<file path="src/rtl/alu_wb_buffer.sv">
// alu_wb_buffer: FIFO of ALU results drained as GPR / LO+HI writeback beats
// Ports: iClk/iRst (async, active-high); iValid/oReady + iC/iZero/iNeg/iCtrl/iRd push side;
//        oWbValid/iWbReady + oWbData/oWbAddr/oWbDest writeback side; oZeroF/oNegF retired flags;
//        oCount occupancy. Macro ALU_WB_BYPASS_EN lets a full buffer accept while its head retires.
module alu_wb_buffer #(
  parameter int DEPTH = 2,
  parameter int REG_W = 4,
  parameter int CTRL_W = 4,
  parameter logic [CTRL_W-1:0] CTRL_DIV = 4'd5,
  parameter logic [CTRL_W-1:0] CTRL_MUL = 4'd6
) (
  input  logic                         iClk,
  input  logic                         iRst,
  input  logic                         iValid,
  output logic                         oReady,
  input  logic [63:0]                  iC,
  input  logic                         iZero,
  input  logic                         iNeg,
  input  logic [CTRL_W-1:0]            iCtrl,
  input  logic [REG_W-1:0]             iRd,
  output logic                         oWbValid,
  input  logic                         iWbReady,
  output logic [31:0]                  oWbData,
  output logic [REG_W-1:0]             oWbAddr,
  output logic [1:0]                   oWbDest,
  output logic                         oZeroF,
  output logic                         oNegF,
  output logic [$clog2(DEPTH+1)-1:0]   oCount
);
  localparam int CW = $clog2(DEPTH+1);
  localparam int PW = DEPTH > 1 ? $clog2(DEPTH) : 1;
  typedef enum logic [1:0] {IDLE, BEAT0, BEAT1} state_t;
  typedef struct packed {
    logic [63:0]      c;
    logic             z;
    logic             n;
    logic             wide;
    logic             div;
    logic [REG_W-1:0] rd;
  } entry_t;
  entry_t mem [DEPTH];
  entry_t head, ld;
  state_t state_q, state_d;
  logic [PW-1:0] rd_q, rd_d, wr_q, wr_d, rd_nxt, wr_nxt;
  logic [CW-1:0] count_q, count_d;
  logic valid_q, valid_d, zf_q, zf_d, nf_q, nf_d;
  logic [31:0] data_q, data_d;
  logic [REG_W-1:0] addr_q, addr_d;
  logic [1:0] dest_q, dest_d;
  logic hs, last, push, ld_hi, ld_new;
  assign head   = mem[rd_q];
  assign rd_nxt = (rd_q == PW'(DEPTH-1)) ? '0 : rd_q + 1'b1;
  assign wr_nxt = (wr_q == PW'(DEPTH-1)) ? '0 : wr_q + 1'b1;
  assign hs     = valid_q & iWbReady;
  // The final beat of an entry is the only one that pops it and retires its flags.
  assign last   = hs & (state_q == BEAT1 | ~head.wide);
`ifdef ALU_WB_BYPASS_EN
  assign oReady = (count_q < CW'(DEPTH)) | last;
`else
  assign oReady = count_q < CW'(DEPTH);
`endif
  assign push   = iValid & oReady;
  always_comb begin
    count_d = count_q + CW'(push) - CW'(last);
    wr_d    = push ? wr_nxt : wr_q;
    rd_d    = last ? rd_nxt : rd_q;
    zf_d    = last ? head.z : zf_q;
    nf_d    = last ? head.n : nf_q;
    ld_hi   = state_q == BEAT0 & hs & head.wide;
    // A retiring entry hands straight over to the next only if it was already stored;
    // an entry pushed this same cycle goes through IDLE to keep the fixed push latency.
    ld_new  = (state_q == IDLE & count_q != '0) | (last & count_q > CW'(1));
    ld      = (state_q == IDLE | ld_hi) ? head : mem[rd_nxt];
    state_d = ld_hi ? BEAT1 : ld_new ? BEAT0 : last ? IDLE : state_q;
    valid_d = ld_hi | ld_new | (valid_q & ~hs);
    data_d  = ld_hi ? (ld.div ? ld.c[31:0] : ld.c[63:32]) :
              ld_new ? ((ld.wide & ld.div) ? ld.c[63:32] : ld.c[31:0]) :
              hs ? '0 : data_q;
    addr_d  = ld_hi ? '0 : ld_new ? (ld.wide ? '0 : ld.rd) : hs ? '0 : addr_q;
    dest_d  = ld_hi ? 2'b10 : ld_new ? (ld.wide ? 2'b01 : 2'b00) : hs ? 2'b00 : dest_q;
  end
  always_ff @(posedge iClk)
    if (push) mem[wr_q] <= {iC, iZero, iNeg, iCtrl == CTRL_DIV || iCtrl == CTRL_MUL, iCtrl == CTRL_DIV, iRd};
  always_ff @(posedge iClk or posedge iRst) begin
    if (iRst) begin
      state_q <= IDLE;
      rd_q    <= '0;
      wr_q    <= '0;
      count_q <= '0;
      valid_q <= 1'b0;
      data_q  <= '0;
      addr_q  <= '0;
      dest_q  <= '0;
      zf_q    <= 1'b0;
      nf_q    <= 1'b0;
    end else begin
      state_q <= state_d;
      rd_q    <= rd_d;
      wr_q    <= wr_d;
      count_q <= count_d;
      valid_q <= valid_d;
      data_q  <= data_d;
      addr_q  <= addr_d;
      dest_q  <= dest_d;
      zf_q    <= zf_d;
      nf_q    <= nf_d;
    end
  end
  assign oWbValid = valid_q;
  assign oWbData  = data_q;
  assign oWbAddr  = addr_q;
  assign oWbDest  = dest_q;
  assign oZeroF   = zf_q;
  assign oNegF    = nf_q;
  assign oCount   = count_q;
endmodule

</file>
<file path="config.mk">
export PLATFORM = ihp-sg13g2
export DESIGN_NAME = alu_wb_buffer
export DESIGN_NICKNAME = d
export VERILOG_FILES = /design/src/rtl/alu_wb_buffer.sv
export SDC_FILE = /design/constraint.sdc
export NUM_CORES = 1
export LEC_CHECK = 0
export BUFFER_PORTS_ARGS = -buffer_cell sg13g2_buf_2
export CORE_UTILIZATION = 45
export CTS_CLUSTER_SIZE = 4
export DETAILED_ROUTE_END_ITERATION = 16
export MAX_ROUTING_LAYER = Metal4
export PLACE_DENSITY = 0.75
export SKIP_CTS_REPAIR_TIMING = 1
export SYNTH_ARGS = -nofsm -noshare
export SYNTH_HDL_FRONTEND = slang
export SYNTH_SLANG_ARGS = --single-unit
</file>
<file path="constraint.sdc">
create_clock -name iClk -period 1.6 [get_ports iClk]
set_input_delay 0.08 -clock iClk [delete_from_list [all_inputs] [get_ports iClk]]
set_output_delay 0.08 -clock iClk [all_outputs]
set_load 0.02 [all_outputs]
</file>
==> results.sh, run 1 <==
export IMPL_power_density_nw_per_um2=710
export IMPL_hold_violations=0
export IMPL_hpwl_um=25700
export IMPL_critPathArrivalTime_ns=1.79
export IMPL_critical_path_cell_chain="dlygate4sd3_1 -> buf_2 -> and2_2 -> a221oi_1 -> a22oi_1 -> and4_2 -> buf_1 -> buf_2 -> o21ai_1 -> nand3_1"
export IMPL_port_buffers=121
export IMPL_wl_um=34900
export IMPL_grt_pass1_vias=7318
export IMPL_antenna_found_initial=0
export IMPL_yosysUniqueCellTypes=31
export IMPL_max_slew_margin_rel=0.854
export IMPL_slowest_stage="dlygate4sd3_1"
export IMPL_clock_skew_ns=0.00765
export IMPL_netlist_area_um2=16700
export IMPL_drv_fanout=1
export IMPL_worst_ep_required_time_ns=1.84
export IMPL_dieArea_um2=51900
export IMPL_n_fill_cell=1799
export IMPL_slew_violations=0
export IMPL_irDropWorstVdd_v=0.00997
export IMPL_routed_via_density=5.82
export IMPL_tightest_slew_ns=0.366
export IMPL_total_power_w=0.0156
export IMPL_io_pins=122
export IMPL_dp_slack_ns=0.0398
export IMPL_use_metal3=0.139
export IMPL_cp_end_kind="flop"
export IMPL_worstSetupPathType="in -> reg"
export IMPL_use_metal2=0.211
export IMPL_min_path_type="in -> reg"
export IMPL_cts_tree="done"
export IMPL_dr_first_iter_drc_count=318
export IMPL_setup_tns_ns=0
export IMPL_p_leak_nw=1070
export IMPL_nets=1316
export IMPL_status="finished, violations left"
export IMPL_yosys_register_bits=191
export IMPL_nWellTaps=0
export IMPL_layout_drive_gt1_share=0.189
export IMPL_htree_levels=5
export IMPL_synth_most_common_cell="dfrbpq_1"
export IMPL_fin_crit_sh=0.968
export IMPL_violations="fanout limit"
export IMPL_cts_num_sinks=191
export IMPL_drc=0
export IMPL_antenna_left=0
export IMPL_die_height_um=228
export IMPL_synth_top_area_share=0.559
export IMPL_clock_tree_root_cell="buf_8"
export IMPL_r2r_start="state_q[0]$_DFFE_PP0P_"
export IMPL_max_cap_violations=0
export IMPL_synth_flop_cell="dfrbpq_1"
export IMPL_hp_start="iCtrl[2]"
export IMPL_ys_seq_area_frac=0.559
export IMPL_fin_crit_ns=1.55
export IMPL_placed_cells=1092
export IMPL_netlist_instances=787
export IMPL_gp_congestion=0.638
export IMPL_syn_area_per_cell_um2=21.3
export IMPL_num_rows=50
export IMPL_critPathMaxFanout=8
export IMPL_wire_per_inst_um=28.2
export IMPL_worstSetupStartpoint="iWbReady"
export IMPL_cts_buffers=49
export IMPL_grt_max_degree=17
export IMPL_clockBufferDepth=3
export IMPL_crit_buf_inv=4
export IMPL_clock_latency_ns=0.38
export IMPL_grt_usage=0.119
export IMPL_antennaDiodeCount=0
export IMPL_cpLargestDelayFamily="buffers and inverters"
export IMPL_via_count=7197
export IMPL_layout_cells_non_filler=1237
export IMPL_metal4_usage=0.00219
export IMPL_drtPass1Iterations=4
export IMPL_die_w_um=228
export IMPL_gr_total_overflow=0
export IMPL_start_kind="primary input"
export IMPL_ys_warnings_count=1
export IMPL_final_setup_worst_slack_ns=0.0505
export IMPL_grt_busiest_layer="Metal2"
export IMPL_core_area_um2=36400
export IMPL_max_stage_delay_ns=0.38
export IMPL_synth_top_cells_by_count="dfrbpq_1 (191), mux2_1 (178), o21ai_1 (105)"
export IMPL_final_setup_viol_count=0
export IMPL_yosys_top_cells_area="dfrbpq_1 (56%), mux2_1 (19%), o21ai_1 (5.7%)"
export IMPL_yosysTopAreaCell="dfrbpq_1"
export IMPL_syn_to_final_growth_pct=31.4
export IMPL_fin_util=0.605
export IMPL_path_clk_slew_ns=0.03
export IMPL_grt_pass1_wl_um=51600
export IMPL_fmax_ghz=0.645
export IMPL_initial_core_util=0.460
export IMPL_crit_top_cell="buf_2"
## power by group
group	total, W	internal [W]	switching (W)
Combinational	0.00178	0.00118	0.000600
Clock	0.00445	0.00297	0.00148
Sequential	0.00939	0.00877	0.000625
Total	0.0156	0.0129	0.00271
## worst paths after layout
check                      slack (ns)  cells after the start                 endpoint
max in group asynchronous        1.05                      4   oWbAddr[0]$_DFFE_PP0P_
min in group asynchronous        0.12                      2   state_q[0]$_DFFE_PP0P_
setup reg to reg                 0.06                      8  oWbData[31]$_DFFE_PP0P_
setup / recovery                 0.05                     10   oWbData[9]$_DFFE_PP0P_
hold reg to reg                  0.31                      2      mem[0][4]$_DFFE_PP_
hold / removal                   0.03                      4      mem[0][5]$_DFFE_PP_
## sequential cells by signal, summed over array words and instances, names as in the netlist
name      cells
rd_q          1
oCount        2
oNegF         1
oZeroF        1
mem         144
oWbAddr       4
oWbValid      1
state_q       2
oWbDest       2
oWbData      32
wr_q          1
## stage by stage
stage | cell area, um^2 | hold slack, ns
6_report | 22000 | 0.0262
5_1_grt | 22000 | 0.0214
4_1_cts | 20600 | -0.125
3_5_place_dp | 19100 | 0.277
3_3_place_gp | 19100 | 0.276
2_1_floorplan | 17800 | 0.209
## logic make-up (layout without fill, tap and decap cells)
family          count (synthesis)  after routing  share of synthesized area
buf+inv                        71            378                     0.0496
compound gates                188            188                      0.108
flops                         191            191                      0.559
other cells                     1            144                   0.000433
mux                           179            179                      0.194
xor+xnor                        5              5                    0.00433
simple gates                  152            152                     0.0852
## metal layers
| metal | part of all wire | wire, um |
|---|---|---|
| Metal2 | 0.53 | 18600 |
| Metal3 | 0.43 | 15100 |
| Metal4 | 0.034 | 1200 |
| Metal5 | 0 | 0 |
## final cells by class
cell class / count / area, um^2 / share of cell area
sequential: 191 / 9360 / 0.425
multi-input combinational: 524 / 6570 / 0.298
timing repair buffer: 323 / 3500 / 0.159
clock buffer: 49 / 1500 / 0.0683
tie: 144 / 1050 / 0.0475
inverter: 5 / 32.7 / 0.00148
clock inverter: 1 / 5.44 / 0.000247
## layout by cell type (no fill, tap or decap), types with 3 or more instances in the layout
cell           synthesis  final
o21ai_1              105    105
buf_16                 0     16
and2_1                 8      7
nor2_1                 6      5
buf_1                 28     73
inv_1                  4      5
dlygate4sd3_1          0     76
nand2b_1               3      3
buf_2                 17    158
a21oi_2                2      3
nand3_1               40     40
nor2_2                 2      3
dfrbpq_1             191    191
xor2_1                 3      3
a21o_1                 6      6
buf_4                  6      9
tiehi                  1    144
nand2_1               46     46
a22oi_1               34     34
nand3b_1              34     34
a21oi_1               40     39
nor2b_1                8      8
mux2_1               178    178
buf_8                 15     40
## worst register-to-register path, stage by stage (launching register included)
cell and delay (ns):
dfrbpq_1 0.20, buf_1 0.15, a21oi_2 0.18, buf_2 0.18, buf_1 0.17, o21ai_1 0.17, nand2_1 0.10, a22oi_1 0.12
nand3_1 0.12
No activity file was read; power rests on OpenSTA's default activity.
==> run 2: changes to the inputs <==
--- a/config.mk
+++ b/config.mk
@@ -7,6 +7,7 @@
 export LEC_CHECK = 0
 export BUFFER_PORTS_ARGS = -buffer_cell sg13g2_buf_2
 export CORE_UTILIZATION = 45
+export CTS_BUF_LIST = sg13g2_buf_8
 export CTS_CLUSTER_SIZE = 4
 export DETAILED_ROUTE_END_ITERATION = 16
 export MAX_ROUTING_LAYER = Metal4
==> run 2 against run 1 <==
  * The run still ends with fanout limit unresolved
  * Highest routed layer unchanged
  * Via count down 2.3%
  * Largest cell class unchanged
  * Critical path depth down 3
  * First-iteration DRC count rose by 5.0%
  * Clock skew fell by 0.00085 ns
==> results.sh, run 2 (same netlist as run 1, synthesis figures left out) <==
export IMPL_syn_to_final_growth_pct=27.9
export IMPL_hold_violations=0
export IMPL_worstSetupStartpoint="rd_q$_DFFE_PP0P_"
export IMPL_cp_end_kind="flop"
export IMPL_irDropWorstVdd_v=0.00763
export IMPL_clock_skew_ns=0.00680
export IMPL_gp_congestion=0.638
export IMPL_max_cap_violations=0
export IMPL_status="finished, violations left"
export IMPL_antennaDiodeCount=0
export IMPL_antenna_found_initial=0
export IMPL_drv_fanout=1
export IMPL_hpwl_um=25700
export IMPL_dieArea_um2=51900
export IMPL_cts_buffers=49
export IMPL_cp_endpoint="oWbData[29]$_DFFE_PP0P_"
export IMPL_cts_tree="done"
export IMPL_violations="fanout limit"
export IMPL_clock_latency_ns=0.31
export IMPL_fin_crit_ns=1.51
export IMPL_final_setup_viol_count=0
export IMPL_grt_pass1_vias=7309
export IMPL_setup_tns_ns=0
export IMPL_max_slew_margin_rel=0.847
export IMPL_grt_max_degree=17
export IMPL_final_cell_mix="dfrbpq_1 (191), mux2_1 (178), buf_2 (154)"
export IMPL_rrSetupSlack_ns=0.09
export IMPL_drc=0
export IMPL_gr_total_overflow=0
export IMPL_r2r_start="rd_q$_DFFE_PP0P_"
export IMPL_largest_register="mem"
export IMPL_critPathMaxFanout=8
export IMPL_p_sw_w=0.00256
export IMPL_grt_pass1_wl_um=51100
export IMPL_wl_um=34100
export IMPL_core_area_um2=36400
export IMPL_drtPass1Iterations=4
export IMPL_min_path_type="in -> reg"
export IMPL_nWellTaps=0
export IMPL_fin_crit_sh=0.945
export IMPL_htree_levels=5
export IMPL_die_height_um=228
export IMPL_io_pins=122
export IMPL_final_setup_worst_slack_ns=0.0874
export IMPL_wire_per_inst_um=28.1
export IMPL_clock_tree_root_cell="buf_8"
export IMPL_port_buffers=121
export IMPL_p_leak_nw=1090
export IMPL_antenna_left=0
export IMPL_worst_ep_required_time_ns=1.79
export IMPL_die_w_um=228
export IMPL_via_count=7032
export IMPL_routed_via_density=5.79
export IMPL_start_kind="flop"
export IMPL_dr_first_iter_drc_count=334
export IMPL_switching_share=0.174
export IMPL_n_fill_cell=1851
export IMPL_reg2regPathDepth=7
export IMPL_cts_num_sinks=191
export IMPL_worstSetupPathType="reg -> reg"
export IMPL_critPathArrivalTime_ns=1.70
export IMPL_dp_slack_ns=0.0398
export IMPL_reg2reg_to="oWbData[29]$_DFFE_PP0P_"
export IMPL_power_density_nw_per_um2=688
export IMPL_largest_reg_flops=144
export IMPL_path_clk_slew_ns=0.03
export IMPL_pwr_share_comb=0.120
export IMPL_p_int_w=0.0122
export IMPL_fmax_ghz=0.661
export IMPL_grt_usage=0.118
export IMPL_final_common_cell="dfrbpq_1"
export IMPL_initial_core_util=0.460
export IMPL_layout_drive_gt1_share=0.188
export IMPL_pwr_share_clk=0.244
export IMPL_num_rows=50
export IMPL_slew_violations=0
export IMPL_nets=1294
export IMPL_tightest_slew_ns=0.385
export IMPL_pwr_share_seq=0.636
export IMPL_clockBufferDepth=3
## run 2: per-layer routing
metal	vias to the layer above	wire [um]	GRT usage
Metal1	3711	-	-
Metal2	3186	18200	0.206
Metal3	135	15100	0.140
Metal4	0	784	0.00219
Metal5	-	0	-
## run 2: worst min path at each step
| stage | startpoint | end | slack, ns | depth (start not counted) |
|---|---|---|---|---|
| 3_5_place_dp | iC[26] | mem[0][34]$_DFFE_PP_ | 0.28 | 2 |
| 4_1_cts | iRd[0] | mem[0][0]$_DFFE_PP_ | -0.06 | 2 |
| 3_3_place_gp | iZero | mem[0][7]$_DFFE_PP_ | 0.28 | 2 |
| 5_1_grt | iCtrl[0] | mem[0][4]$_DFFE_PP_ | 0.004 | 3 |
| 2_1_floorplan | iCtrl[0] | mem[0][4]$_DFFE_PP_ | 0.21 | 2 |
| 6_report | iCtrl[0] | mem[0][4]$_DFFE_PP_ | 0.01 | 3 |
## run 2: layout make-up
type | count | area [um^2] | area share
inverters | 5 | 32.7 | 0.00152
repair buffers | 301 | 3260 | 0.152
clock inverters | 1 | 5.44 | 0.000254
flip-flops and latches | 191 | 9360 | 0.437
multi-input cells | 524 | 6570 | 0.307
clock buffers | 49 | 1160 | 0.0539
tie cells | 144 | 1050 | 0.0488
## run 2: power by group through the flow
stage | clock, W | sequential [W] | combinational [W]
3_3_place_gp | 0 | 0.00941 | 0.00159
3_5_place_dp | 0 | 0.00945 | 0.00164
5_1_grt | 0.00382 | 0.00952 | 0.00196
4_1_cts | 0.00362 | 0.00940 | 0.00166
6_report | 0.00359 | 0.00939 | 0.00177
2_1_floorplan | 0 | 0.00920 | 0.00135
## run 2: per-stage QoR
step / total power, W / util / hold slack, ns / instances / area [um^2]
2_1_floorplan: 0.0105 / - / 0.209 / 930 / 17800
3_3_place_gp: 0.0110 / 0.524 / 0.276 / 1092 / 19100
3_5_place_dp: 0.0111 / 0.524 / 0.277 / 1092 / 19100
4_1_cts: 0.0147 / 0.556 / -0.0567 / 1142 / 20200
5_1_grt: 0.0153 / 0.589 / 0.00368 / 1215 / 21400
6_report: 0.0147 / 0.589 / 0.0125 / 1215 / 21400
## run 2: worst max-delay path, cell delays in order (launching register included)
cell and delay (ns):
dfrbpq_1 0.26, mux2_2 0.25, nor2_1 0.10, a21o_1 0.12, and4_2 0.28, buf_2 0.18
o21ai_1 0.13, nand3_1 0.06
==> run 3: changes to the inputs <==
==> constraint.sdc (replaced) <==
create_clock -name iClk -period 1.62 [get_ports iClk]
set_input_delay 0.162 -clock iClk [delete_from_list [all_inputs] [get_ports iClk]]
set_output_delay 0.162 -clock iClk [all_outputs]
set_load 0.02 [all_outputs]
==> run 3 against run 2 <==
  * The flow still finishes with violations (fanout limit)
  * Sequential power shrank 1%
  * Worst hold slack gained 0.037 ns
  * Combinational power shrank 7%
  * Global-route usage shrank 0.067 points
  * Largest power group unchanged
  * Highest routed layer unchanged
==> results.sh, run 3 (same netlist as run 1, synthesis figures left out) <==
export IMPL_status="finished, violations left"
export IMPL_violations="fanout limit"
export IMPL_clock_latency_ns=0.31
export IMPL_num_rows=50
export IMPL_grt_usage=0.117
export IMPL_drtPass1Iterations=4
export IMPL_die_height_um=228
export IMPL_irDropWorstVdd_v=0.0118
export IMPL_worst_ep_required_time_ns=1.81
export IMPL_routed_via_density=5.90
export IMPL_cts_tree="done"
export IMPL_total_power_w=0.0144
export IMPL_dr_first_iter_drc_count=339
export IMPL_grt_pass1_vias=7374
export IMPL_start_kind="flop"
export IMPL_cpLargestDelayFamily="buffers and inverters"
export IMPL_nWellTaps=0
export IMPL_min_path_type="in -> reg"
export IMPL_crit_buf_inv=3
export IMPL_route_metal4_wl_um=598
export IMPL_nets=1234
export IMPL_max_stage_delay_ns=0.24
export IMPL_max_cap_violations=0
export IMPL_worstSetupPathType="reg -> reg"
export IMPL_hpwl_um=25900
export IMPL_largest_register="mem"
export IMPL_critical_path_cell_chain="buf_1 -> nand2b_1 -> a21oi_2 -> buf_1 -> buf_1 -> o21ai_1 -> a21oi_1 -> o21ai_1 -> nand3_1"
export IMPL_crit_top_cell="buf_1"
export IMPL_via_count=6812
export IMPL_initial_core_util=0.460
export IMPL_max_slew_margin_rel=0.886
export IMPL_dieArea_um2=51900
export IMPL_drc=0
export IMPL_htree_levels=5
export IMPL_critPathArrivalTime_ns=1.70
export IMPL_clockBufferDepth=3
export IMPL_antennaDiodeCount=0
export IMPL_critPathMaxFanout=7
export IMPL_wire_per_inst_um=28.6
export IMPL_setup_tns_ns=0
export IMPL_fmax_ghz=0.660
export IMPL_fin_hold_ws_ns=0.0497
export IMPL_wl_um=33100
export IMPL_grt_pass1_wl_um=51000
export IMPL_cts_buffers=49
export IMPL_hold_violations=0
export IMPL_gr_total_overflow=0
export IMPL_port_buffers=121
export IMPL_final_setup_viol_count=0
export IMPL_path_clk_slew_ns=0.03
export IMPL_die_w_um=228
export IMPL_syn_to_final_growth_pct=21.5
export IMPL_io_pins=122
export IMPL_multi_input_area_um2=6560
export IMPL_slew_violations=0
export IMPL_route_layer_metal2_wl_um=17500
export IMPL_antenna_found_initial=0
export IMPL_drv_fanout=1
export IMPL_layout_drive_gt1_share=0.188
export IMPL_largest_reg_flops=144
export IMPL_p_leak_nw=1140
export IMPL_tightest_slew_ns=0.286
export IMPL_power_density_nw_per_um2=710
export IMPL_fin_crit_sh=0.935
export IMPL_final_common_cell="dfrbpq_1"
export IMPL_clock_tree_root_cell="buf_8"
export IMPL_cts_num_sinks=191
export IMPL_grt_max_degree=17
export IMPL_fin_crit_ns=1.51
export IMPL_cp_end_kind="flop"
export IMPL_ff_latch_area_um2=9360
export IMPL_antenna_left=0
export IMPL_wl_metal3_um=15000
export IMPL_slowest_stage="dfrbpq_1"
export IMPL_gp_congestion=0.631
export IMPL_core_area_um2=36400
export IMPL_clock_skew_ns=0.0102
export IMPL_final_cell_mix="dfrbpq_1 (190), mux2_1 (178), tiehi (144)"
export IMPL_n_fill_cell=1905
==> run 3: layout make-up <==
cell class,count,share of cell area
inverter,5,0.00160
clock buffer,49,0.0568
multi-input combinational,524,0.322
tie,144,0.0514
timing repair buffer,241,0.108
clock inverter,1,0.000267
sequential,191,0.460
==> run 3: per-stage QoR <==
step                cell area [um^2]  worst slack [ns]  utilization  std cells
CTS                            20300          -0.00191        0.559       1153
finish                         20400             0.106        0.559       1155
global placement               19200            0.0953        0.527       1103
detailed placement             19200            0.0191        0.527       1103
global route                   20400          -0.00224        0.559       1155
floorplan                      17800             0.290            -        930
==> run 3: where the power goes <==
part	total, W	switching, W	internal [W]
combinational	0.00164	0.000565	0.00107
clock	0.00353	0.00131	0.00222
sequential	0.00927	0.000614	0.00866
==> run 3: worst paths after layout <==
kind                                     start                       to  slack (ns)  cells past startpoint
min in group asynchronous                 iRst   state_q[0]$_DFFE_PP0P_        0.30                      2
max                           rd_q$_DFFE_PP0P_  oWbData[23]$_DFFE_PP0P_        0.11                      9
max reg2reg                   rd_q$_DFFE_PP0P_  oWbData[23]$_DFFE_PP0P_        0.11                      9
max in group asynchronous                 iRst  oWbData[29]$_DFFE_PP0P_        0.90                      4
min                                     iRd[2]      mem[1][2]$_DFFE_PP_        0.05                      2
min reg2reg                mem[0][4]$_DFFE_PP_      mem[0][4]$_DFFE_PP_        0.30                      2
==> run 3: metal layers <==
layer | global-route usage | part of all wire | up-vias
Metal1 | - | - | 3600
Metal2 | 0.205 | 0.53 | 3095
Metal3 | 0.140 | 0.45 | 117
Metal4 | 0 | 0.018 | 0
Metal5 | - | 0 | -
==> run 3: worst register-to-register path, stage delays in order (launching register included) <==
cell and delay (ns):
dfrbpq_1 0.24, buf_1 0.14, nand2b_1 0.08, a21oi_2 0.13
buf_1 0.23, buf_1 0.18, o21ai_1 0.11, a21oi_1 0.14
o21ai_1 0.09, nand3_1 0.04
